The PDK used here is ASAP7 with modified .lib files: the timing, capacitance and power values were changed, while the .lef, .gds and wire RC files are unchanged. All results below are for the modified .lib, and differ from what the original PDK gives.

## config.mk

```make
export PLATFORM = asap7
export DESIGN_NAME = mcp3_arb03_ctl_flat
export DESIGN_NICKNAME = d
export VERILOG_FILES = /design/src/rtl/mcp3_arb03_ctl_pkg.sv /design/src/rtl/mcp3_arb03_ctl_if.sv /design/src/rtl/mcp3_arb03_ctl_ohchk.sv /design/src/rtl/mcp3_arb03_ctl_pick.sv /design/src/rtl/mcp3_arb03_ctl.sv /design/src/flat_wrapper.sv
export SDC_FILE = /design/constraint.sdc
export NUM_CORES = 1
export LEC_CHECK = 0
export ABC_AREA = 1
export BC_NLDM_LIB_FILES = /design/modified/asap7sc7p5t_AO_RVT_FF_nldm_211120.lib /design/modified/asap7sc7p5t_INVBUF_RVT_FF_nldm_220122.lib /design/modified/asap7sc7p5t_OA_RVT_FF_nldm_211120.lib /design/modified/asap7sc7p5t_SIMPLE_RVT_FF_nldm_211120.lib /design/modified/asap7sc7p5t_SEQ_RVT_FF_nldm_220123.lib
export BUFFER_PORTS_ARGS = -buffer_cell BUFx2_ASAP7_75t_R
export CAP_MARGIN = 20
export CORE_MARGIN = 0.75
export CORE_UTILIZATION = 50
export CORNER = BC
export CTS_CLUSTER_DIAMETER = 40
export DETAILED_ROUTE_END_ITERATION = 10
export GPL_TIMING_DRIVEN = 0
export PLACE_DENSITY = 0.78
export SETUP_SLACK_MARGIN = 50.0
export SLEW_MARGIN = 20
export SYNTH_ARGS = -nofsm -noshare
export SYNTH_HDL_FRONTEND = slang
export SYNTH_SLANG_ARGS = --single-unit
```

## constraint.sdc

```tcl
# times in ps, capacitances in fF
create_clock -name clock -period 161 [get_ports clock]
set_clock_uncertainty 5 [all_clocks]
set_input_delay 0 -clock clock [delete_from_list [all_inputs] [get_ports clock]]
set_output_delay 0 -clock clock [all_outputs]
set_load 0.5 [all_outputs]
```

## src/rtl/mcp3_arb03_ctl_pkg.sv

```systemverilog
`default_nettype none
// ============================================================================
// Module   : mcp3_arb_pkg
// Brief    : Shared state encoding and constants for the 3-way arbiter.
// Revision : 1.0
// ============================================================================
package mcp3_arb_pkg;

   typedef enum logic [0:0] {
      ST_IDLE  = 1'b0,
      ST_OWNED = 1'b1
   } arb_state_t;

   localparam logic [2:0] RR_PTR_RST = 3'b100;
   localparam logic [2:0] GNT_NONE   = 3'b000;

   function automatic logic is_onehot3(input logic [2:0] v);
      return (v == 3'b001) || (v == 3'b010) || (v == 3'b100);
   endfunction

endpackage
`default_nettype wire

```

## src/rtl/mcp3_arb03_ctl_if.sv

```systemverilog
`default_nettype none
// ============================================================================
// Module   : mcp3_arb03_ctl_if
// Brief    : Request/grant/status bundle of the 3-way arbiter, plus a
//            pointer-write hook used to exercise the one-hot self-check.
// Revision : 1.0
// ============================================================================
interface mcp3_arb03_ctl_if;
   logic [2:0] req;
   logic [2:0] done;
   logic       err_clear;
   logic [2:0] grant;
   logic       grant_valid;
   logic [2:0] last_winner;
   logic       oh_err;
   logic       timeout_err;
   logic       dbg_ptr_we;
   logic [2:0] dbg_ptr_val;

   modport master (
      output req, done, err_clear, dbg_ptr_we, dbg_ptr_val,
      input  grant, grant_valid, last_winner, oh_err, timeout_err
   );

   modport slave (
      input  req, done, err_clear, dbg_ptr_we, dbg_ptr_val,
      output grant, grant_valid, last_winner, oh_err, timeout_err
   );
endinterface
`default_nettype wire

```

## src/rtl/mcp3_arb03_ctl_ohchk.sv

```systemverilog
`default_nettype none
// ============================================================================
// Module   : mcp3_oh3_chk
// Brief    : 3-bit one-hot checker; flags a non-one-hot vector when enabled.
// Revision : 1.0
// ============================================================================
module mcp3_oh3_chk
   import mcp3_arb_pkg::*;
(
   input  wire logic [2:0] vec,
   input  wire logic       en,
   output logic            err
);

   assign err = en && !is_onehot3(vec);

endmodule
`default_nettype wire

```

## src/rtl/mcp3_arb03_ctl_pick.sv

```systemverilog
`default_nettype none
// ============================================================================
// Module   : mcp3_rr03_pick
// Brief    : Combinational round-robin pick over three requesters.
// Revision : 1.0
// ============================================================================
module mcp3_rr03_pick
   import mcp3_arb_pkg::*;
(
   input  wire logic [2:0] req,
   input  wire logic [2:0] pointer,
   input  wire logic [2:0] exclude,
   output logic      [2:0] winner,
   output logic            any
);

   logic [2:0] w_cand;
   logic [1:0] w_base;
   logic [2:0] w_rot;
   logic [2:0] w_low;

   always_comb begin
      w_cand = req & ~exclude;
      any    = |w_cand;
      // Scan starts just above the pointer; a malformed pointer restarts at bit 0.
      if (pointer[0])      w_base = 2'd1;
      else if (pointer[1]) w_base = 2'd2;
      else                 w_base = 2'd0;

      case (w_base)
         2'd1:    w_rot = {w_cand[0], w_cand[2:1]};
         2'd2:    w_rot = {w_cand[1:0], w_cand[2]};
         default: w_rot = w_cand;
      endcase

      w_low = w_rot & (~w_rot + 3'd1);

      case (w_base)
         2'd1:    winner = {w_low[1:0], w_low[2]};
         2'd2:    winner = {w_low[0], w_low[2:1]};
         default: winner = w_low;
      endcase
   end

endmodule
`default_nettype wire

```

## src/rtl/mcp3_arb03_ctl.sv

```systemverilog
`default_nettype none
// ============================================================================
// Module   : mcp3_arb03_ctl
// Brief    : Three-requester round-robin arbiter with held grant, one-hot
//            self-check and optional watchdog (MCP3_ARB03_TIMEOUT_EN).
// Revision : 1.0
// ============================================================================
module mcp3_arb03_ctl
   import mcp3_arb_pkg::*;
#(
   parameter int TIMEOUT_CYCLES = 255,
   parameter int TMR_WIDTH      = 16
) (
   input  wire logic        clock,
   input  wire logic        reset,
   mcp3_arb03_ctl_if.slave  bus
);

   arb_state_t state_q, state_d;
   logic [2:0] grant_q, grant_d;
   logic [2:0] last_winner_q, last_winner_d;
   logic       grant_valid_q, grant_valid_d;
   logic       oh_err_q, oh_err_d;
   logic [2:0] w_winner;
   logic [2:0] w_exclude;
   logic       w_any;
   logic       w_done_owner;
   logic       w_expire;
   logic       w_release;
   logic       w_ptr_bad;
   logic       w_gnt_bad;

   if ((TIMEOUT_CYCLES < 2) || (TIMEOUT_CYCLES > ((1 << TMR_WIDTH) - 1))) begin : g_cfg_bad
      $error("mcp3_arb03_ctl: TIMEOUT_CYCLES does not fit TMR_WIDTH or is below 2");
   end

   assign w_exclude    = (state_q == ST_OWNED) ? grant_q : GNT_NONE;
   assign w_done_owner = (state_q == ST_OWNED) && (|(bus.done & grant_q));
   assign w_release    = (state_q == ST_OWNED) && (w_done_owner || w_expire);

   mcp3_rr03_pick u_pick (
      .req     (bus.req),
      .pointer (last_winner_q),
      .exclude (w_exclude),
      .winner  (w_winner),
      .any     (w_any)
   );

   mcp3_oh3_chk u_chk_ptr (
      .vec (last_winner_q),
      .en  (1'b1),
      .err (w_ptr_bad)
   );

   mcp3_oh3_chk u_chk_gnt (
      .vec (grant_q),
      .en  (grant_valid_q),
      .err (w_gnt_bad)
   );

   always_comb begin
      state_d       = state_q;
      grant_d       = grant_q;
      last_winner_d = last_winner_q;
      case (state_q)
         ST_IDLE: begin
            if (w_any) begin
               grant_d       = w_winner;
               last_winner_d = w_winner;
               state_d       = ST_OWNED;
            end
         end
         ST_OWNED: begin
            if (w_release) begin
               if (w_any) begin
                  grant_d       = w_winner;
                  last_winner_d = w_winner;
               end else if (w_done_owner && (|(bus.req & grant_q))) begin
                  // Sole requester releasing while still requesting keeps the slot.
                  grant_d = grant_q;
               end else begin
                  grant_d = GNT_NONE;
                  state_d = ST_IDLE;
               end
            end
         end
         default: begin
            grant_d = GNT_NONE;
            state_d = ST_IDLE;
         end
      endcase
      if (bus.dbg_ptr_we) begin
         last_winner_d = bus.dbg_ptr_val;
      end
      grant_valid_d = |grant_d;
      oh_err_d      = w_ptr_bad || w_gnt_bad || (oh_err_q && !bus.err_clear);
   end

   always_ff @(posedge clock or posedge reset) begin
      if (reset) begin
         state_q       <= ST_IDLE;
         grant_q       <= GNT_NONE;
         grant_valid_q <= 1'b0;
         last_winner_q <= RR_PTR_RST;
         oh_err_q      <= 1'b0;
      end else begin
         state_q       <= state_d;
         grant_q       <= grant_d;
         grant_valid_q <= grant_valid_d;
         last_winner_q <= last_winner_d;
         oh_err_q      <= oh_err_d;
      end
   end

`ifdef MCP3_ARB03_TIMEOUT_EN
   logic [TMR_WIDTH-1:0] hold_cnt_q, hold_cnt_d;
   logic                 timeout_err_q, timeout_err_d;

   // A done in the expiry cycle wins, so the watchdog never fires alongside it.
   assign w_expire = (state_q == ST_OWNED) && !w_done_owner &&
                     (hold_cnt_q == TMR_WIDTH'(TIMEOUT_CYCLES - 1));

   always_comb begin
      hold_cnt_d = '0;
      if ((state_q == ST_OWNED) && !w_release) begin
         hold_cnt_d = (&hold_cnt_q) ? hold_cnt_q : hold_cnt_q + TMR_WIDTH'(1);
      end
      timeout_err_d = w_expire || (timeout_err_q && !bus.err_clear);
   end

   always_ff @(posedge clock or posedge reset) begin
      if (reset) begin
         hold_cnt_q    <= '0;
         timeout_err_q <= 1'b0;
      end else begin
         hold_cnt_q    <= hold_cnt_d;
         timeout_err_q <= timeout_err_d;
      end
   end

   assign bus.timeout_err = timeout_err_q;
`else
   assign w_expire        = 1'b0;
   assign bus.timeout_err = 1'b0;
`endif

   assign bus.grant       = grant_q;
   assign bus.grant_valid = grant_valid_q;
   assign bus.last_winner = last_winner_q;
   assign bus.oh_err      = oh_err_q;

endmodule
`default_nettype wire

```

## src/flat_wrapper.sv

```systemverilog
// flat-port wrapper written by rule: the top's interface ports become plain ports
module mcp3_arb03_ctl_flat import mcp3_arb_pkg::*;
#(
   parameter int TIMEOUT_CYCLES = 255,
   parameter int TMR_WIDTH      = 16
)
  (clock, reset, bus_req, bus_done, bus_err_clear, bus_dbg_ptr_we, bus_dbg_ptr_val, bus_grant, bus_grant_valid, bus_last_winner, bus_oh_err, bus_timeout_err);
  mcp3_arb03_ctl_if bus_i ();
  input  wire logic clock;
  input  wire logic reset;
  input wire logic [$bits(bus_i.req)-1:0] bus_req;
  input wire logic [$bits(bus_i.done)-1:0] bus_done;
  input wire logic [$bits(bus_i.err_clear)-1:0] bus_err_clear;
  input wire logic [$bits(bus_i.dbg_ptr_we)-1:0] bus_dbg_ptr_we;
  input wire logic [$bits(bus_i.dbg_ptr_val)-1:0] bus_dbg_ptr_val;
  output wire logic [$bits(bus_i.grant)-1:0] bus_grant;
  output wire logic [$bits(bus_i.grant_valid)-1:0] bus_grant_valid;
  output wire logic [$bits(bus_i.last_winner)-1:0] bus_last_winner;
  output wire logic [$bits(bus_i.oh_err)-1:0] bus_oh_err;
  output wire logic [$bits(bus_i.timeout_err)-1:0] bus_timeout_err;
  assign bus_i.req = bus_req;
  assign bus_i.done = bus_done;
  assign bus_i.err_clear = bus_err_clear;
  assign bus_i.dbg_ptr_we = bus_dbg_ptr_we;
  assign bus_i.dbg_ptr_val = bus_dbg_ptr_val;
  assign bus_grant = bus_i.grant;
  assign bus_grant_valid = bus_i.grant_valid;
  assign bus_last_winner = bus_i.last_winner;
  assign bus_oh_err = bus_i.oh_err;
  assign bus_timeout_err = bus_i.timeout_err;
  mcp3_arb03_ctl #(.TIMEOUT_CYCLES(TIMEOUT_CYCLES), .TMR_WIDTH(TMR_WIDTH)) u_core (.clock(clock), .reset(reset), .bus(bus_i));
endmodule
```

## asap7_excerpts/config.mk

```make
# From asap7/config.mk (excerpt)
# A value set with ?= is a default, which the design's own settings replace.
export DONT_USE_CELLS          = *x1p*_ASAP7* *xp*_ASAP7*
export DONT_USE_CELLS          += SDF* ICG*
export IO_PLACER_H             ?= M4
export IO_PLACER_V             ?= M5
export PLACE_DENSITY ?= 0.60
export MIN_ROUTING_LAYER       ?= M2
export MIN_CLK_ROUTING_LAYER   ?= M4
export MAX_ROUTING_LAYER       ?= M7
```

## asap7_excerpts/tech.lef

```lef
# From asap7/lef/asap7_tech_1x_201209.lef (excerpt)
LAYER M2
  TYPE ROUTING ;
  DIRECTION HORIZONTAL ;
  WIDTH 0.018 ;
  PITCH 0.045 0.036 ;
END M2
LAYER M3
  TYPE ROUTING ;
  DIRECTION VERTICAL ;
  PITCH 0.036 ;
  WIDTH 0.018 ;
END M3
LAYER M4
  TYPE ROUTING ;
  DIRECTION HORIZONTAL ;
  PITCH 0.048 ;
  WIDTH 0.024 ;
END M4
LAYER M5
  TYPE ROUTING ;
  DIRECTION VERTICAL ;
  PITCH 0.048 ;
  WIDTH 0.024 ;
END M5
LAYER M6
  TYPE ROUTING ;
  DIRECTION HORIZONTAL ;
  PITCH 0.064 ;
  WIDTH 0.032 ;
END M6
LAYER M7
  TYPE ROUTING ;
  DIRECTION VERTICAL ;
  PITCH 0.064 ;
  WIDTH 0.032 ;
  TYPE ROUTING ;
  DIRECTION VERTICAL ;
END M7
# From asap7/lef/asap7sc7p5t_28_R_1x_220121a.lef (excerpt)
SITE asap7sc7p5t
  CLASS CORE ;
  SIZE 0.054 BY 0.270 ;
END asap7sc7p5t
```

## asap7_excerpts/setRC.tcl

```tcl
# From asap7/setRC.tcl (excerpt)
# Resistance in kohm and capacitance in fF, per um of wire. Final timing uses extracted values instead.
set_layer_rc -layer M2 -resistance 4.62311E-02 -capacitance 1.84542E-01
set_layer_rc -layer M3 -resistance 3.63251E-02 -capacitance 1.53955E-01
set_layer_rc -layer M4 -resistance 2.03083E-02 -capacitance 1.89434E-01
set_layer_rc -layer M5 -resistance 1.93005E-02 -capacitance 1.71593E-01
set_layer_rc -layer M6 -resistance 1.18619E-02 -capacitance 1.76146E-01
set_layer_rc -layer M7 -resistance 1.25311E-02 -capacitance 1.47030E-01
set_wire_rc -signal -resistance 3.23151E-02 -capacitance 1.73323E-01
set_wire_rc -clock -resistance 5.13971E-02 -capacitance 1.44549E-01
```

## asap7_excerpts/modified/cells.lib

```liberty
/* Modified .lib (not the original ASAP7 values) */
/* An excerpt, not the whole library; the values are the modified ones that the flow read. Cells:
   for some kinds of gate, the type with the most total area after synthesis of the first run. Some
   cells of the worst setup path after synthesis of the first run are included. Delay tables are
   given for some arcs of that path, cut to the rows and columns near its slews and loads. Further
   tables are examples, with their first few index points only. Units and nominal conditions, the
   same in each file, are given once. Other cells, attributes and tables are omitted. */
/* /design/modified/asap7sc7p5t_AO_RVT_FF_nldm_211120.lib (modified) */
library (asap7sc7p5t_AO_RVT_FF_nldm_211120) {
  delay_model : table_lookup;
  capacitive_load_unit (1,ff);
  leakage_power_unit : "1pW";
  time_unit : "1ps";
  voltage_unit : "1V";
  input_threshold_pct_fall : 50;
  input_threshold_pct_rise : 50;
  nom_voltage : 0.77;
  output_threshold_pct_fall : 50;
  output_threshold_pct_rise : 50;
  slew_lower_threshold_pct_fall : 10;
  slew_lower_threshold_pct_rise : 10;
  slew_upper_threshold_pct_fall : 90;
  slew_upper_threshold_pct_rise : 90;
  lu_table_template (delay_template_7x7_x1) {
    variable_1 : input_net_transition;
    variable_2 : total_output_net_capacitance;
  }
  cell (AO221x1_ASAP7_75t_R) {
    area : 0.1458;
    leakage_power () {
      value : 124.991;
    }
    pin (Y) {
      direction : output;
      function : "(A1 * A2) + (B1 * B2) + (C)";
      timing () {
        related_pin : "A1";
        timing_sense : positive_unate;
        timing_type : combinational;
        cell_rise (delay_template_7x7_x1) {
          index_1 ("5, 10");
          index_2 ("0.72, 1.44, 2.88");
          values ( \
            "14.5236, 16.3875, 19.5904", \
            "15.5002, 17.3665, 20.5789" \
          );
        }
      }
    }
    pin (A1) {
      direction : input;
      capacitance : 0.576838;
    }
    pin (A2) {
      direction : input;
      capacitance : 0.539233;
    }
    pin (B1) {
      direction : input;
      capacitance : 0.627479;
    }
    pin (B2) {
      direction : input;
      capacitance : 0.591345;
    }
    pin (C) {
      direction : input;
      capacitance : 0.587853;
    }
  }
}
/* /design/modified/asap7sc7p5t_INVBUF_RVT_FF_nldm_220122.lib (modified) */
library (asap7sc7p5t_INVBUF_RVT_FF_nldm_211120) {
  lu_table_template (delay_template_7x7_x1) {
    variable_1 : input_net_transition;
    variable_2 : total_output_net_capacitance;
  }
  cell (BUFx6f_ASAP7_75t_R) {
    area : 0.1458;
    leakage_power () {
      value : 566.218;
    }
    pin (Y) {
      direction : output;
      function : "A";
      timing () {
        related_pin : "A";
        timing_sense : positive_unate;
        timing_type : combinational;
        cell_fall (delay_template_7x7_x1) {
          index_1 ("5, 10, 20, 40");
          index_2 ("5.76, 11.52, 23.04");
          values ( \
            "13.4259, 16.194, 21.1046", \
            "15.1339, 17.9225, 22.8231", \
            "18.2655, 21.003, 25.9008", \
            "22.8159, 25.6803, 30.6838" \
          );
        }
      }
    }
    pin (A) {
      direction : input;
      capacitance : 1.50647;
    }
  }
  cell (INVx1_ASAP7_75t_R) {
    area : 0.04374;
    leakage_power () {
      value : 49.2505;
    }
    pin (Y) {
      direction : output;
      function : "!A";
    }
    pin (A) {
      direction : input;
      capacitance : 0.64953;
    }
  }
  cell (INVx3_ASAP7_75t_R) {
    area : 0.0729;
    pin (Y) {
      direction : output;
      function : "!A";
      timing () {
        related_pin : "A";
        timing_sense : negative_unate;
        timing_type : combinational;
        cell_rise (delay_template_7x7_x1) {
          index_1 ("5, 10, 20");
          index_2 ("2.88, 5.76");
          values ( \
            "3.1646, 4.6138", \
            "4.05659, 5.57388", \
            "5.3036, 7.29394" \
          );
        }
      }
    }
    pin (A) {
      direction : input;
      capacitance : 1.86148;
    }
  }
}
/* /design/modified/asap7sc7p5t_OA_RVT_FF_nldm_211120.lib (modified) */
library (asap7sc7p5t_OA_RVT_FF_nldm_211120) {
  lu_table_template (delay_template_7x7_x1) {
    variable_1 : input_net_transition;
    variable_2 : total_output_net_capacitance;
  }
  power_lut_template (power_template_7x7_x1) {
    variable_1 : input_transition_time;
    variable_2 : total_output_net_capacitance;
  }
  cell (OAI21x1_ASAP7_75t_R) {
    area : 0.11664;
    leakage_power () {
      value : 134.615;
    }
    pin (Y) {
      direction : output;
      function : "(!A1 * !A2) + (!B)";
      timing () {
        related_pin : "A1";
        timing_sense : negative_unate;
        timing_type : combinational;
        cell_fall (delay_template_7x7_x1) {
          index_1 ("5, 10");
          index_2 ("1.44, 2.88");
          values ( \
            "4.96091, 6.96952", \
            "5.57825, 7.63171" \
          );
        }
      }
      internal_power () {
        related_pin : "B";
        when : "(!A1 * A2)";
        rise_power (power_template_7x7_x1) {
          index_1 ("5, 10");
          index_2 ("0.72, 1.44, 2.88");
          values ( \
            "0.506614, 0.51641, 0.530034", \
            "0.494878, 0.500789, 0.513279" \
          );
        }
      }
    }
    pin (A1) {
      direction : input;
      capacitance : 1.37552;
    }
    pin (A2) {
      direction : input;
      capacitance : 1.1976;
    }
    pin (B) {
      direction : input;
      capacitance : 1.53057;
    }
  }
}
/* /design/modified/asap7sc7p5t_SIMPLE_RVT_FF_nldm_211120.lib (modified) */
library (asap7sc7p5t_SIMPLE_RVT_FF_nldm_250407) {
  lu_table_template (delay_template_7x7) {
    variable_1 : input_net_transition;
    variable_2 : total_output_net_capacitance;
  }
  power_lut_template (power_template_7x7) {
    variable_1 : input_transition_time;
    variable_2 : total_output_net_capacitance;
  }
  cell (AND4x2_ASAP7_75t_R) {
    area : 0.11664;
    cell_leakage_power : 108.936;
    leakage_power () {
      value : 108.936;
    }
    pin (Y) {
      direction : output;
      function : "(A * B * C * D)";
      timing () {
        related_pin : "A";
        timing_sense : positive_unate;
        timing_type : combinational;
        cell_rise (delay_template_7x7) {
          index_1 ("5, 10");
          index_2 ("1.44, 2.88");
          values ( \
            "19.0738, 21.6946", \
            "20.0147, 22.6326" \
          );
        }
      }
    }
    pin (A) {
      direction : input;
      capacitance : 0.775081;
    }
    pin (B) {
      direction : input;
      capacitance : 0.724098;
    }
    pin (C) {
      direction : input;
      capacitance : 0.721413;
    }
    pin (D) {
      direction : input;
      capacitance : 0.742336;
    }
  }
  cell (NAND2x1_ASAP7_75t_R) {
    area : 0.08748;
    cell_leakage_power : 187.669;
    leakage_power () {
      value : 187.669;
    }
    pin (Y) {
      direction : output;
      function : "(!A) + (!B)";
      internal_power () {
        related_pin : "B";
        rise_power (power_template_7x7) {
          index_1 ("5, 10");
          index_2 ("0.72, 1.44, 2.88");
          values ( \
            "0.238273, 0.260509, 0.280855", \
            "0.217319, 0.236611, 0.259051" \
          );
        }
      }
    }
    pin (A) {
      direction : input;
      capacitance : 1.24083;
    }
    pin (B) {
      direction : input;
      capacitance : 1.24263;
    }
  }
  cell (NAND3x2_ASAP7_75t_R) {
    area : 0.2916;
    pin (Y) {
      direction : output;
      function : "(!A) + (!B) + (!C)";
      timing () {
        related_pin : "A";
        timing_sense : negative_unate;
        timing_type : combinational;
        cell_rise (delay_template_7x7) {
          index_1 ("5, 10, 20");
          index_2 ("1.44, 2.88, 5.76");
          values ( \
            "4.65696, 6.03336, 8.62501", \
            "5.66046, 7.01272, 9.61638", \
            "7.23965, 8.93812, 11.6934" \
          );
        }
      }
    }
    pin (A) {
      direction : input;
      capacitance : 3.32476;
    }
    pin (B) {
      direction : input;
      capacitance : 3.24408;
    }
    pin (C) {
      direction : input;
      capacitance : 3.00989;
    }
  }
  cell (NOR2x1_ASAP7_75t_R) {
    area : 0.08748;
    cell_leakage_power : 69.2681;
    leakage_power () {
      value : 69.2681;
    }
    pin (Y) {
      direction : output;
      function : "(!A * !B)";
      timing () {
        related_pin : "A";
        timing_sense : negative_unate;
        timing_type : combinational;
        cell_rise (delay_template_7x7) {
          index_1 ("5, 10, 20");
          index_2 ("0.72, 1.44, 2.88");
          values ( \
            "5.21697, 6.66946, 9.51034", \
            "6.15405, 7.6529, 10.508", \
            "7.36131, 9.14835, 12.3208" \
          );
        }
      }
    }
    pin (A) {
      direction : input;
      capacitance : 1.34001;
    }
    pin (B) {
      direction : input;
      capacitance : 1.35815;
    }
  }
  cell (OR2x2_ASAP7_75t_R) {
    area : 0.08748;
    cell_leakage_power : 140.975;
    leakage_power () {
      value : 140.975;
    }
    pin (Y) {
      direction : output;
      function : "(A) + (B)";
    }
    pin (A) {
      direction : input;
      capacitance : 0.700425;
    }
    pin (B) {
      direction : input;
      capacitance : 0.697891;
    }
  }
  cell (OR3x2_ASAP7_75t_R) {
    area : 0.10206;
    pin (Y) {
      direction : output;
      function : "(A) + (B) + (C)";
      timing () {
        related_pin : "B";
        timing_sense : positive_unate;
        timing_type : combinational;
        cell_fall (delay_template_7x7) {
          index_1 ("5, 10");
          index_2 ("2.88, 5.76");
          values ( \
            "23.6075, 27.758", \
            "24.539, 28.6942" \
          );
        }
      }
    }
    pin (A) {
      direction : input;
      capacitance : 0.798577;
    }
    pin (B) {
      direction : input;
      capacitance : 0.748023;
    }
    pin (C) {
      direction : input;
      capacitance : 0.784958;
    }
  }
  cell (TIEHIx1_ASAP7_75t_R) {
    area : 0.04374;
    cell_leakage_power : 1.41835;
    leakage_power () {
      value : 1.41835;
    }
    pin (H) {
      direction : output;
      function : "1";
    }
  }
}
/* /design/modified/asap7sc7p5t_SEQ_RVT_FF_nldm_220123.lib (modified) */
library (asap7sc7p5t_SEQ_RVT_FF_nldm_220123) {
  lu_table_template (delay_template_7x7) {
    variable_1 : input_net_transition;
    variable_2 : total_output_net_capacitance;
  }
  power_lut_template (passive_power_template_7x1) {
    variable_1 : input_transition_time;
  }
  cell (DFFASRHQNx1_ASAP7_75t_R) {
    area : 0.37908;
    leakage_power () {
      value : 524.345;
    }
    pin (QN) {
      direction : output;
      function : "IQN";
      timing () {
        related_pin : "CLK";
        timing_sense : non_unate;
        timing_type : rising_edge;
        cell_fall (delay_template_7x7) {
          index_1 ("5, 10");
          index_2 ("1.44, 2.88");
          values ( \
            "35.5878, 41.1458", \
            "36.9406, 42.4992" \
          );
        }
      }
    }
    pin (CLK) {
      direction : input;
      capacitance : 0.513215;
      internal_power () {
        when : "(!D * !RESETN * !SETN * !QN)";
        rise_power (passive_power_template_7x1) {
          index_1 ("5, 10, 20");
          values ( \
            "0.277635, 0.273618, 0.269727" \
          );
        }
      }
    }
    pin (D) {
      direction : input;
      capacitance : 0.635898;
    }
    pin (RESETN) {
      direction : input;
      capacitance : 0.818967;
    }
    pin (SETN) {
      direction : input;
      capacitance : 1.18775;
    }
    ff (IQN,IQNN) {
      clear : "!SETN";
      clocked_on : "CLK";
      next_state : "!D";
      preset : "!RESETN";
    }
  }
}
```

# results with the modified .lib
=== Word-level counts from Yosys, hierarchy flattened ===
Index checks and enable logic that the tools add are counted.

* Reduce and logical (&&, ||, !) cells: 18
* Bitwise gates (word level): 7
* Equal/unequal tests: 9
* Order comparisons: 0
* Add/subtract/negate cells: 1
* Multiplexer cells: 19
* Shift-type cells: 0
* Multiply operators: 0
* Divide/modulo/power cells: 0

{| class="wikitable"
|+ Operators by type and width
! kind !! number
|-
| 3-bit 2-to-1 mux || 8
|-
| 3-bit case mux with 2 select lines || 4
|-
| 3-bit AND || 4
|-
| 3-bit OR reduction || 4
|-
| 3-bit by 1-bit equality test with 1-bit output (second input constant) || 2
|-
| 3-bit by 2-bit equality test with 1-bit output (second input constant) || 2
|-
| 3-bit equality test (second input constant) || 2
|-
| 1-bit logical OR || 6
|-
| 3-bit inverter || 2
|-
| 1-bit logical AND || 5
|-
| 1-bit 2-to-1 mux || 4
|-
| 2-bit 2-to-1 mux || 2
|-
| 3-bit by 1-bit adder with 3-bit output (second input constant) || 1
|-
| 1-bit logical NOT || 3
|-
| 3-bit != test (second input constant) || 1
|-
| 2-bit by 1-bit equality test with 1-bit output (second input constant) || 1
|-
| 2-bit equality test (second input constant) || 1
|-
| 1-bit case mux with 2 select lines || 1
|-
| 1-bit inverter || 1
|}

* RAM bits: 0
* Latch bits: 0
* Output and inout bits: 9
* Bits in read-only memories: 0
* Memories: 0
* Word-level logic and storage cells: 59
* Bits in registers: 9
* Bits of input ports: 13

=== Depth between registers and ports, before layout ===
Gate-level depths: netlist of the first run.

* Depth in word-level cells: 12
* Depth in mapped cells: 13
* Gate-level depth less buffers: 13

=== By module ===
Synthesis of the first run repeated with hierarchy kept, for this count alone.

* Cells, all modules: 152
* Area, all modules: 17.409 µm²

{| class="wikitable"
|+ Modules (own cells, without submodules)
! module !! cells an instance !! area each (µm²) !! instances !! seq. area each (µm²)
|-
| mcp3_arb03_ctl || 87 || 10.920 || 1 || 3.412
|-
| mcp3_rr03_pick || 45 || 4.680 || 1 || 0.000
|-
| mcp3_oh3_chk || 10 || 0.904 || 2 || 0.000
|}

=== Least setup slack after synthesis of the first run ===
Ideal clock, no wire load.

* Kind: reg-to-reg
* From: reg u_core.state_q
* To: reg u_core.grant_valid_q, in the netlist u_core.bus.grant_valid
* Data arrival time: 145.4 ps
* Cell stages (with the launch flop): 13
* Setup time: 13.0 ps
* Buffers on the path: 1
* Required time: 143.0 ps
* Clock period less this slack: 163.4 ps
* Setup slack: -2.4 ps
* Path through: DFFASRHQNx1 -> BUFx6f -> OAI21x1 -> INVx3 -> OR3x2 -> INVx3 -> NAND2x2 -> OR2x2 -> INVx2 -> OAI21x1 -> NAND2x2 -> INVx4 -> NAND3x2

* Cells in the longest elaborated chain, start to end: 12
* Elaborated cells between the ends (all ways): 19
* Those cells by class: add/sub: 1; mux: 8; bitwise: 5; reduce/logical: 5

{| class="wikitable"
|+ RTL lines
! what !! RTL line !! RTL
|-
| from (decl) || mcp3_arb03_ctl.sv:19 || <nowiki>arb_state_t state_q, state_d;</nowiki>
|-
| from (signal assigned) || mcp3_arb03_ctl.sv:107 || <nowiki>state_q <= state_d;</nowiki>
|-
| 3-bit 2-to-1 mux || mcp3_arb03_ctl.sv:37 || <nowiki>assign w_exclude = (state_q == ST_OWNED) ? grant_q : GNT_NONE;</nowiki>
|-
| 3-bit inverter || mcp3_arb03_ctl_pick.sv:23 || <nowiki>w_cand = req & ~exclude;</nowiki>
|-
| 3-bit AND || mcp3_arb03_ctl_pick.sv:23 ||
|-
| 3-bit case mux with 2 select lines || mcp3_arb03_ctl_pick.sv:30 || <nowiki>case (w_base)</nowiki>
|-
| 3-bit inverter || mcp3_arb03_ctl_pick.sv:36 || <nowiki>w_low = w_rot & (~w_rot + 3'd1);</nowiki>
|-
| 3-bit by 1-bit adder with 3-bit output || mcp3_arb03_ctl_pick.sv:36 ||
|-
| 3-bit AND || mcp3_arb03_ctl_pick.sv:36 ||
|-
| 3-bit case mux with 2 select lines || mcp3_arb03_ctl_pick.sv:38 || <nowiki>case (w_base)</nowiki>
|-
| 3-bit 2-to-1 mux || mcp3_arb03_ctl.sv:75 || <nowiki>if (w_any) begin</nowiki>
|-
| 3-bit 2-to-1 mux || mcp3_arb03_ctl.sv:74 || <nowiki>if (w_release) begin</nowiki>
|-
| 3-bit case mux with 2 select lines (*) || mcp3_arb03_ctl.sv:65 || <nowiki>case (state_q)</nowiki>
|-
| named net u_core.grant_d[0] || mcp3_arb03_ctl.sv:20 || <nowiki>logic [2:0] grant_q, grant_d;</nowiki>
|-
| 3-bit OR reduction (*) || mcp3_arb03_ctl.sv:95 || <nowiki>grant_valid_d = |grant_d;</nowiki>
|-
| named net u_core.grant_valid_d || mcp3_arb03_ctl.sv:22 || <nowiki>logic grant_valid_q, grant_valid_d;</nowiki>
|-
| to (signal assigned) || mcp3_arb03_ctl.sv:109 || <nowiki>grant_valid_q <= grant_valid_d;</nowiki>
|-
| to (decl) || mcp3_arb03_ctl.sv:22 ||
|}

The timed path passes the listed nets; every way through them passes the cells marked *.
A chain may end at the register's enable or synchronous reset.

=== Final worst setup path of the first run ===
Same ends and word-level chain as after synthesis.

=== Use of the excerpt's cells after synthesis of the first run ===
{| class="wikitable"
|+ Instances and area
! library cell !! number !! area (µm²)
|-
| DFFASRHQNx1 || 9 || 3.412
|-
| NAND2x1 || 25 || 2.187
|-
| OAI21x1 || 9 || 1.050
|-
| INVx1 || 18 || 0.787
|-
| AO221x1 || 5 || 0.729
|-
| NOR2x1 || 8 || 0.700
|-
| NAND3x2 || 1 || 0.292
|-
| INVx3 || 3 || 0.219
|-
| OR2x2 || 2 || 0.175
|-
| BUFx6f || 1 || 0.146
|-
| AND4x2 || 1 || 0.117
|-
| OR3x2 || 1 || 0.102
|-
| TIEHIx1 || 1 || 0.044
|-
| other types (12) || 35 || 3.820
|-
| total || 119 || 13.778
|}

=== Worst setup path after synthesis of the first run, arc by arc ===
Ideal clock, no wire load.

* Kind: reg-to-reg
* Launch clock arrival: 0.0 ps

{| class="wikitable"
|+ Arcs
! library cell !! arc !! edge in and out !! input slew (ps) !! fanout !! output load (fF) !! arc delay (ps) !! output arrival (ps)
|-
| DFFASRHQNx1 || CLK to QN || rise to fall || 0.0 || 1 || 1.50 || 34.5 || 34.5
|-
| BUFx6f || A to Y || fall to fall || 17.1 || 7 || 8.80 || 18.8 || 53.3
|-
| OAI21x1 || A2 to Y || fall to rise || 11.2 || 2 || 3.17 || 10.5 || 63.8
|-
| INVx3 || A to Y || rise to fall || 19.5 || 6 || 6.45 || 6.7 || 70.5
|-
| OR3x2 || B to Y || fall to fall || 8.4 || 3 || 4.43 || 26.5 || 97.0
|-
| INVx3 || A to Y || fall to rise || 15.6 || 3 || 5.38 || 6.3 || 103.3
|-
| NAND2x2 || B to Y || rise to fall || 8.1 || 2 || 2.18 || 4.3 || 107.6
|-
| OR2x2 || A to Y || fall to fall || 5.4 || 1 || 1.25 || 14.4 || 122.0
|-
| INVx2 || A to Y || fall to rise || 6.6 || 1 || 1.38 || 2.9 || 124.9
|-
| OAI21x1 || A1 to Y || rise to fall || 3.4 || 1 || 2.34 || 6.0 || 131.0
|-
| NAND2x2 || A to Y || fall to rise || 10.6 || 2 || 3.10 || 7.5 || 138.4
|-
| INVx4 || A to Y || rise to fall || 9.4 || 1 || 3.32 || 3.3 || 141.7
|-
| NAND3x2 || A to Y || fall to rise || 3.8 || 1 || 0.64 || 3.6 || 145.4
|}

* Data arrival time: 145.4 ps
* Required time: 143.0 ps
* Setup slack: -2.4 ps

# results with the modified .lib
==> impl_metrics.json, run 1 <==
{
  "die_x_um": 6.75,
  "final_cells": 229,
  "multi_input_area_um2": 8.56,
  "grt.total_usage": 0.0912,
  "synth_common_cells": "NAND2x1, INVx1, DFFASRHQNx1, OAI21x1",
  "cts_made_buffers": 3,
  "grt_pass1_wl_um": 505,
  "num_rows": 19,
  "synthFlopType": "DFFASRHQNx1",
  "ys_seq_elements": 9,
  "yosysTopAreaCellShare": 0.248,
  "syn_avg_cell_area_um2": 0.116,
  "dieHeight_um": 6.75,
  "fillCellCount": 146,
  "synthTopCellsByArea": "DFFASRHQNx1, NAND2x1, NAND3x1",
  "worstMarginPinSlew_ps": 37.3,
  "start_kind": "register",
  "hpwlAfterDp_um": 211,
  "cp.buffers_inverters": 5,
  "synth_cell_type_count": 25,
  "die-area_um2": 45.5,
  "final_nets": 205,
  "cp_max_fo": 5,
  "layout-area-overhead-vs-synth_pct": 53.0,
  "max_slew_margin": 0.883,
  "fin_crit_sh": 1.05,
  "crit_path_top_delay_cell": "DFFASRHQNx1",
  "setup_ws_ps": -7.97,
  "max_cap_viol_count": 0,
  "rrSetupSlack_ps": -8,
  "grt_pass1_vias": 1199,
  "m2_length_um": 101,
  "core-area_um2": 26.9,
  "io_pins": 22,
  "ant_nets": 0,
  "cts_tree": "built",
  "crit_chain": "BUFx6f, OAI21x1, INVx2, OR3x2, INVx3, NAND2x2, OR2x2, INVx2, OAI21x1, NAND2x2, INVx4, NAND3x2",
  "syn_inst": 119,
  "dp.cells": 185,
  "ir_worst_vdd_mv": 19.0,
  "drt_iter0_drc": 34,
  "drive_above_1_share": 0.497,
  "m3_length_um": 177,
  "h-tree-depth": 1,
  "worstSetupEndpointType": "register",
  "synthArstFlopShare": 1.00,
  "max_stage_delay_ps": 38,
  "yosysWarnings": 1,
  "grt_overflow": 0,
  "grt_max_degree": 10,
  "wire_per_inst_um": 1.35,
  "top_layer_used": "M5",
  "post-synth-top-count-cell": "NAND2x1",
  "rsz0062_at_grt": "yes",
  "finalCriticalPeriod_ps": 169,
  "setup_viol": 2,
  "vias_per_cell": 5.29,
  "cp_top_family": "simple AND/OR/NAND/NOR gates",
  "cts_root_buf": "BUFx2",
  "postRouteWirelength_um": 310,
  "hold_slack_ps": 1.90,
  "wl_m4_um": 23,
  "yosysSeqAreaShare": 0.248,
  "initial_core_util": 0.513,
  "hp-class": "in2reg",
  "vias": 1211,
  "criticalPathCategory": "reg2reg",
  "gp_congestion": 0.478,
  "synth_area_um2": 13.8,
  "hold_viol_final": 0,
  "cts.clk_slew.worst_paths_ps": 13,
  "drtPass1Iterations": 2,
  "fmax_mhz": 5920,
  "register_area_um2": 3.41,
  "p_leak_nw": 26.9,
  "violations": "setup timing",
  "place.port_buffers": 20,
  "finalMaxSlewViolations": 0,
  "worstPathRequired_ps": 174,
  "clock_sinks": 9,
  "status": "finished, violations left",
  "worstSkewPairLatency_ps": 29,
  "remaining_drc_errors": 0,
  "yosysTopAreaCell": "DFFASRHQNx1",
  "clk_path_buf_depth": 2,
  "cp_data_arrival_time_ps": 182,
  "diodes": 0,
  "powerDensity_mw_per_mm2": 39300
}
-- metrics by stage --
step | util | setup WS (ps) | setup TNS (ps) | total power, W | cell area [um^2]
2_1_floorplan | - | -0.917 | -0.917 | 0.000577 | 14.2
3_3_place_gp | 0.626 | -7.49 | -7.81 | 0.000641 | 16.8
4_1_cts | 0.738 | -5.74 | -5.74 | 0.000760 | 19.8
6_report | 0.785 | -7.97 | -8.54 | 0.000829 | 21.1
3_5_place_dp | 0.626 | -8.82 | -10.4 | 0.000648 | 16.8
5_1_grt | 0.785 | -13.3 | -20.1 | 0.000866 | 21.1
-- per-layer routing --
| metal | vias up | track usage |
|---|---|---|
| M1 | 503 | - |
| M2 | 643 | 0.182 |
| M3 | 55 | 0.216 |
| M4 | 10 | 0.0301 |
| M5 | 0 | 0.00904 |
| M6 | 0 | 0 |
| M7 | - | 0 |
-- placed cells by master, fill, tap and decap left out, types with 7 or more instances in the layout --
master        n
TIEHIx1       9
BUFx2        40
NAND2x1      22
BUFx6f        8
INVx1        15
OAI21x1       9
NAND3x1       7
DFFASRHQNx1   9
NOR2x1        8
BUFx3        16
INVx2        11
NAND2x2       7
-- final timing paths --
kind	endpoint	startpoint	depth (start not counted)
worst max-delay path	u_core.bus.grant_valid	u_core.state_q	12
worst min-delay path	u_core.state_q	bus_done[0]	6
worst max register to register	u_core.bus.grant_valid	u_core.state_q	12
worst min register to register	u_core.bus.oh_err	u_core.bus.grant_valid	2
max in group asynchronous	u_core.bus.last_winner[2]	reset	5
min in group asynchronous	u_core.bus.oh_err	reset	5
-- flip-flops by register name, summed over array words and instances, names as in the netlist --
name	flops
u_core.bus.grant	3
u_core.bus.last_winner	3
u_core.bus.grant_valid	1
u_core.bus.oh_err	1
u_core.state_q	1
-- cells by family (layout without fill, tap and decap cells) --
group	count (synthesis)	count (layout)	share of synthesized area
simple gates	50	50	0.389
buf+inv	33	97	0.138
compound gates	25	25	0.219
flops	9	9	0.248
other cells	2	10	0.00635
-- tightest hold or removal path, cell delays in order --
cell     delay [ps]
BUFx2            10
AO22x1           10
AO21x1            9
INVx1             4
NAND2x2           8
NAND3x1           5
-- report_power, final --
part	internal [W]	total (W)	leakage (nW)	switching, W
Combinational	0.000268	0.000648	23.7	0.000381
Clock	0.0000207	0.0000506	0.308	0.0000298
Sequential	0.000100	0.000130	2.87	0.0000300
Total	0.000389	0.000829	26.9	0.000441
-- cell type report --
type,count,share of cell area
timing repair buffer,60,0.250
buffer,3,0.0173
tie,10,0.0207
clock inverter,1,0.00207
inverter,30,0.0788
tap,38,0.0526
clock buffer,3,0.0104
multi-input combinational,75,0.406
sequential,9,0.162
-- timing repair --
action / 4_1_cts / 5_1_grt
hold buffers: 18 / 0
setup buffers: 15 / 7
endpoints found under the setup margin: 11 / 13
resized for setup: 6 / 12
endpoints found under the hold margin: 16 / 0
pin swaps: 10 / 5
Note: power is estimated with default switching activity, not from simulation.
==> run 2: changes to the inputs <==
--- a/config.mk
+++ b/config.mk
@@ -9,13 +9,15 @@
 export BC_NLDM_LIB_FILES = /design/modified/asap7sc7p5t_AO_RVT_FF_nldm_211120.lib /design/modified/asap7sc7p5t_INVBUF_RVT_FF_nldm_220122.lib /design/modified/asap7sc7p5t_OA_RVT_FF_nldm_211120.lib /design/modified/asap7sc7p5t_SIMPLE_RVT_FF_nldm_211120.lib /design/modified/asap7sc7p5t_SEQ_RVT_FF_nldm_220123.lib
 export BUFFER_PORTS_ARGS = -buffer_cell BUFx2_ASAP7_75t_R
 export CAP_MARGIN = 20
+export CELL_PAD_IN_SITES_DETAIL_PLACEMENT = 1
+export CELL_PAD_IN_SITES_GLOBAL_PLACEMENT = 1
 export CORE_MARGIN = 0.75
-export CORE_UTILIZATION = 50
+export CORE_UTILIZATION = 38
 export CORNER = BC
 export CTS_CLUSTER_DIAMETER = 40
 export DETAILED_ROUTE_END_ITERATION = 10
 export GPL_TIMING_DRIVEN = 0
-export PLACE_DENSITY = 0.78
+export PLACE_DENSITY_LB_ADDON = 0.1
 export SETUP_SLACK_MARGIN = 50.0
 export SLEW_MARGIN = 20
 export SYNTH_ARGS = -nofsm -noshare
# results with the modified .lib
==> impl_metrics.json, run 2 (synthesized netlist as in run 1, its figures left out) <==
{
  "initial_core_util": 0.387,
  "grt_pass1_wl_um": 577,
  "worstMarginPinSlew_ps": 36.6,
  "io_pins": 22,
  "grt_max_degree": 10,
  "crit_chain": "BUFx6f, OAI21x1, INVx2, OR3x2, INVx3, NAND2x2, OR2x2, INVx2, OAI21x1, NAND2x2, INVx4, NAND3x2",
  "finalCriticalPeriod_ps": 168,
  "hold_viol_final": 0,
  "core-area_um2": 35.6,
  "m2_length_um": 121,
  "final_nets": 204,
  "register_area_um2": 3.41,
  "num_rows": 22,
  "layout_commonest_cell": "BUFx2",
  "powerDensity_mw_per_mm2": 38100,
  "max_slew_margin": 0.885,
  "worstSetupEndpointType": "register",
  "criticalPathCategory": "reg2reg",
  "ant_nets": 0,
  "grt_pass1_vias": 1294,
  "cp.buffers_inverters": 5,
  "die_x_um": 7.52,
  "multi_input_area_um2": 8.51,
  "crit_path_top_delay_cell": "DFFASRHQNx1",
  "wire_per_inst_um": 1.47,
  "status": "finished, violations left",
  "vias_per_cell": 5.06,
  "wl_m4_um": 18,
  "p_leak_nw": 25.9,
  "grt_overflow": 0,
  "fin_crit_sh": 1.04,
  "fmax_mhz": 5970,
  "setup_ws_ps": -6.54,
  "diodes": 0,
  "hold_slack_ps": 0.588,
  "drive_above_1_share": 0.484,
  "cp_data_arrival_time_ps": 181,
  "h-tree-depth": 1,
  "setup_viol": 3,
  "hp-class": "in2reg",
  "clock_sinks": 9,
  "finalMaxSlewViolations": 0,
  "grt.total_usage": 0.0812,
  "cp_top_family": "simple AND/OR/NAND/NOR gates",
  "ir_worst_vdd_mv": 8.12,
  "hpwlAfterDp_um": 247,
  "cts_made_buffers": 3,
  "violations": "setup timing",
  "place.port_buffers": 20,
  "max_cap_viol_count": 0,
  "remaining_drc_errors": 0,
  "worstSkewPairLatency_ps": 30,
  "cts.clk_slew.worst_paths_ps": 14,
  "final_cell_mix": "BUFx2, NAND2x1, INVx1, BUFx3",
  "max_stage_delay_ps": 38,
  "fillCellCount": 305,
  "cts_tree": "built",
  "drtPass1Iterations": 2,
  "vias": 1185,
  "clk_path_buf_depth": 2,
  "rsz0062_at_grt": "yes",
  "drt_iter0_drc": 14,
  "fin_util": 0.583,
  "die-area_um2": 56.6,
  "cts_root_buf": "BUFx2",
  "cp_max_fo": 4,
  "layout-area-overhead-vs-synth_pct": 50.6,
  "worstPathRequired_ps": 175,
  "m3_length_um": 191,
  "gp_congestion": 0.492,
  "place_ws_ps": -9.68,
  "start_kind": "register",
  "dieHeight_um": 7.52,
  "postRouteWirelength_um": 343
}
## run 2: changes by cell type in the layout (fill, tap and decap cells not counted), sizes merged
cell	previous run	this run
BUF	66	65
## run 2: report_power, final
| group | switching [W] | internal [W] |
|---|---|---|
| Clock | 0.0000311 | 0.0000208 |
| Combinational | 0.000370 | 0.000242 |
| Sequential | 0.0000280 | 0.000100 |
## run 2: path summary, 6_finish.rpt
path | startpoint | end | slack (ps) | depth (start not counted)
max | u_core.state_q | u_core.bus.grant_valid | -7 | 12
min | bus_done[0] | u_core.state_q | 0.6 | 6
max reg2reg | u_core.state_q | u_core.bus.grant_valid | -7 | 12
min reg2reg | u_core.bus.grant_valid | u_core.bus.oh_err | 34 | 2
max in group asynchronous | reset | u_core.bus.last_winner[2] | 123 | 5
min in group asynchronous | reset | u_core.bus.grant[0] | 6 | 5
## run 2: metrics by stage
step / std cells / cell area, um^2 / power (W) / TNS (ps)
detailed placement: 191 / 17.0 / 0.000655 / -12.0
floorplan: 127 / 14.2 / 0.000577 / -0.917
global route: 234 / 20.7 / 0.000830 / -31.8
global placement: 191 / 17.0 / 0.000649 / -11.6
CTS: 228 / 20.1 / 0.000767 / -8.71
finish: 234 / 20.7 / 0.000791 / -10.3
## run 2: layout make-up
type | count | share of cell area
Tie cell | 10 | 0.0211
Buffer | 3 | 0.0176
Timing Repair Buffer | 59 | 0.233
Sequential cell | 9 | 0.164
Multi-Input combinational cell | 75 | 0.410
Clock inverter | 1 | 0.00211
Inverter | 30 | 0.0787
Clock buffer | 3 | 0.0105
Tap cell | 44 | 0.0618
## run 2: worst min-delay path: stages
cell,delay [ps]
BUFx2,10
AO22x1,10
AO21x1,8
INVx1,4
NAND2x2,8
NAND3x1,5
## run 2: per-layer routing
layer,part of all wire,vias up,track usage
M4,0.052,15,0.0226
M3,0.56,41,0.198
M5,0.032,0,0.0201
M2,0.35,628,0.147
M6,0,0,0
M7,0,-,0
M1,-,501,-
## run 2: what timing repair did
item	in CTS	in global routing
resized for setup	7	3
hold endpoints to repair	16	0
hold buffers	19	0
setup buffers	14	6
pin swaps	10	10
setup endpoints to repair	11	12
==> run 3: changes to the inputs <==
--- a/config.mk
+++ b/config.mk
@@ -18,6 +18,7 @@
 export DETAILED_ROUTE_END_ITERATION = 10
 export GPL_TIMING_DRIVEN = 0
 export PLACE_DENSITY_LB_ADDON = 0.1
+export REMOVE_ABC_BUFFERS = 1
 export SETUP_SLACK_MARGIN = 50.0
 export SLEW_MARGIN = 20
 export SYNTH_ARGS = -nofsm -noshare
# results with the modified .lib
==> impl_metrics.json, run 3 (synthesized netlist as in run 1, its figures left out) <==
{
  "cp_max_fo": 5,
  "h-tree-depth": 1,
  "finalMaxSlewViolations": 0,
  "worstSkewPairLatency_ps": 30,
  "setup_viol": 3,
  "core-area_um2": 35.6,
  "finalCriticalPeriod_ps": 169,
  "powerDensity_mw_per_mm2": 39000,
  "initial_core_util": 0.387,
  "ant_nets": 0,
  "hpwlAfterDp_um": 232,
  "drtPass1Iterations": 4,
  "vias_per_cell": 5.27,
  "start_kind": "register",
  "die-area_um2": 56.6,
  "top_layer_used": "M5",
  "final_nets": 205,
  "layout_commonest_cell": "BUFx2",
  "grt.total_usage": 0.0800,
  "grt_pass1_vias": 1246,
  "fin_crit_sh": 1.05,
  "violations": "setup timing",
  "postRouteWirelength_um": 359,
  "fillCellCount": 310,
  "grt_max_degree": 10,
  "p_leak_nw": 25.5,
  "grt_pass1_wl_um": 566,
  "gp_congestion": 0.491,
  "m3_length_um": 206,
  "remaining_drc_errors": 0,
  "worstSetupEndpointType": "register",
  "place_ws_ps": -21.7,
  "wire_per_inst_um": 1.53,
  "ir_worst_vdd_mv": 8.22,
  "register_area_um2": 3.41,
  "wl_m4_um": 18,
  "drt_iter0_drc": 11,
  "drive_above_1_share": 0.497,
  "fmax_mhz": 5920,
  "io_pins": 22,
  "hp-class": "in2reg",
  "cts_root_buf": "BUFx2",
  "cts_tree": "built",
  "layout-area-overhead-vs-synth_pct": 50.4,
  "grt_overflow": 0,
  "status": "finished, violations left",
  "hold_viol_final": 0,
  "multi_input_area_um2": 8.51,
  "vias": 1239,
  "clk_path_buf_depth": 2,
  "dieHeight_um": 7.52,
  "die_x_um": 7.52,
  "worstPathRequired_ps": 175,
  "cts.clk_slew.worst_paths_ps": 14,
  "max_slew_margin": 0.854,
  "diodes": 0,
  "final_cell_mix": "BUFx2, NAND2x1, BUFx3",
  "criticalPathCategory": "reg2reg",
  "place.port_buffers": 20,
  "cts_made_buffers": 3,
  "m2_length_um": 125,
  "max_cap_viol_count": 0,
  "clock_sinks": 9,
  "cp_data_arrival_time_ps": 183,
  "rsz0062_at_grt": "yes",
  "setup_ws_ps": -7.89,
  "power.total_w": 0.000808,
  "fin_util": 0.582,
  "worstMarginPinSlew_ps": 46.7,
  "num_rows": 22
}
==> run 3: cell types whose count changed in the layout (fill, tap and decap cells not counted) <==
cell | before | now
INVx1 | 17 | 15
BUFx2 | 42 | 41
INVx5 | 1 | 0
INVx2 | 9 | 12
BUFx6f | 6 | 4
BUFx3 | 17 | 21
==> run 3: power by group <==
group          leakage (nW)  internal (W)  switching (W)
Combinational          22.3      0.000250       0.000369
Clock                 0.308     0.0000208      0.0000317
Sequential             2.87      0.000100      0.0000364
==> run 3: per-layer routing <==
metal,vias up,global-route usage
M7,-,0
M4,12,0.0226
M5,0,0.0240
M6,0,0
M3,44,0.192
M1,503,-
M2,680,0.145
==> run 3: stage by stage <==
stage	setup TNS (ps)	hold slack (ps)	instance area, um^2	std cells
after floorplan	-13.7	-7.03	13.8	124
after global placement	-67.0	4.68	16.5	188
after detailed placement	-71.1	4.77	16.5	188
after CTS	-7.57	0.821	19.6	225
after global routing	-31.6	2.50	20.7	235
final	-8.66	2.06	20.7	235
==> run 3: repair_timing <==
item | 4_1_cts | 5_1_grt
endpoints found under the hold margin | 18 | 0
resized for setup | 8 | 7
endpoints found under the setup margin | 11 | 14
setup buffers | 13 | 10
pin swaps | 16 | 5
hold buffers | 20 | 0
==> run 3: cell type report <==
class,count,share of cell area
Clock inverter,1,0.00211
Clock buffer,3,0.0106
Timing Repair Buffer,63,0.251
Multi-Input combinational cell,75,0.411
Tap cell,44,0.0619
Sequential cell,9,0.165
Inverter,30,0.0781
Tie cell,10,0.0211
==> run 3: final timing paths <==
path,startpoint,to,slack (ps),cells past startpoint
worst max-delay path,u_core.state_q,u_core.bus.grant_valid,-8,11
worst min-delay path,bus_done[1],u_core.state_q,2,6
worst max register to register,u_core.state_q,u_core.bus.grant_valid,-8,11
worst min register to register,u_core.bus.grant_valid,u_core.bus.oh_err,31,2
max in group asynchronous,reset,u_core.bus.last_winner[2],124,5
min in group asynchronous,reset,u_core.bus.grant_valid,4,5
==> run 3: worst max-delay path, cell delays in order (launching register included) <==
cell	delay [ps]
DFFASRHQNx1	52
OAI21x1	16
INVx2	6
OR3x2	26
INVx3	6
NAND2x2	5
OR2x2	14
INVx2	3
OAI21x1	7
NAND2x2	7
INVx4	4
NAND3x2	4
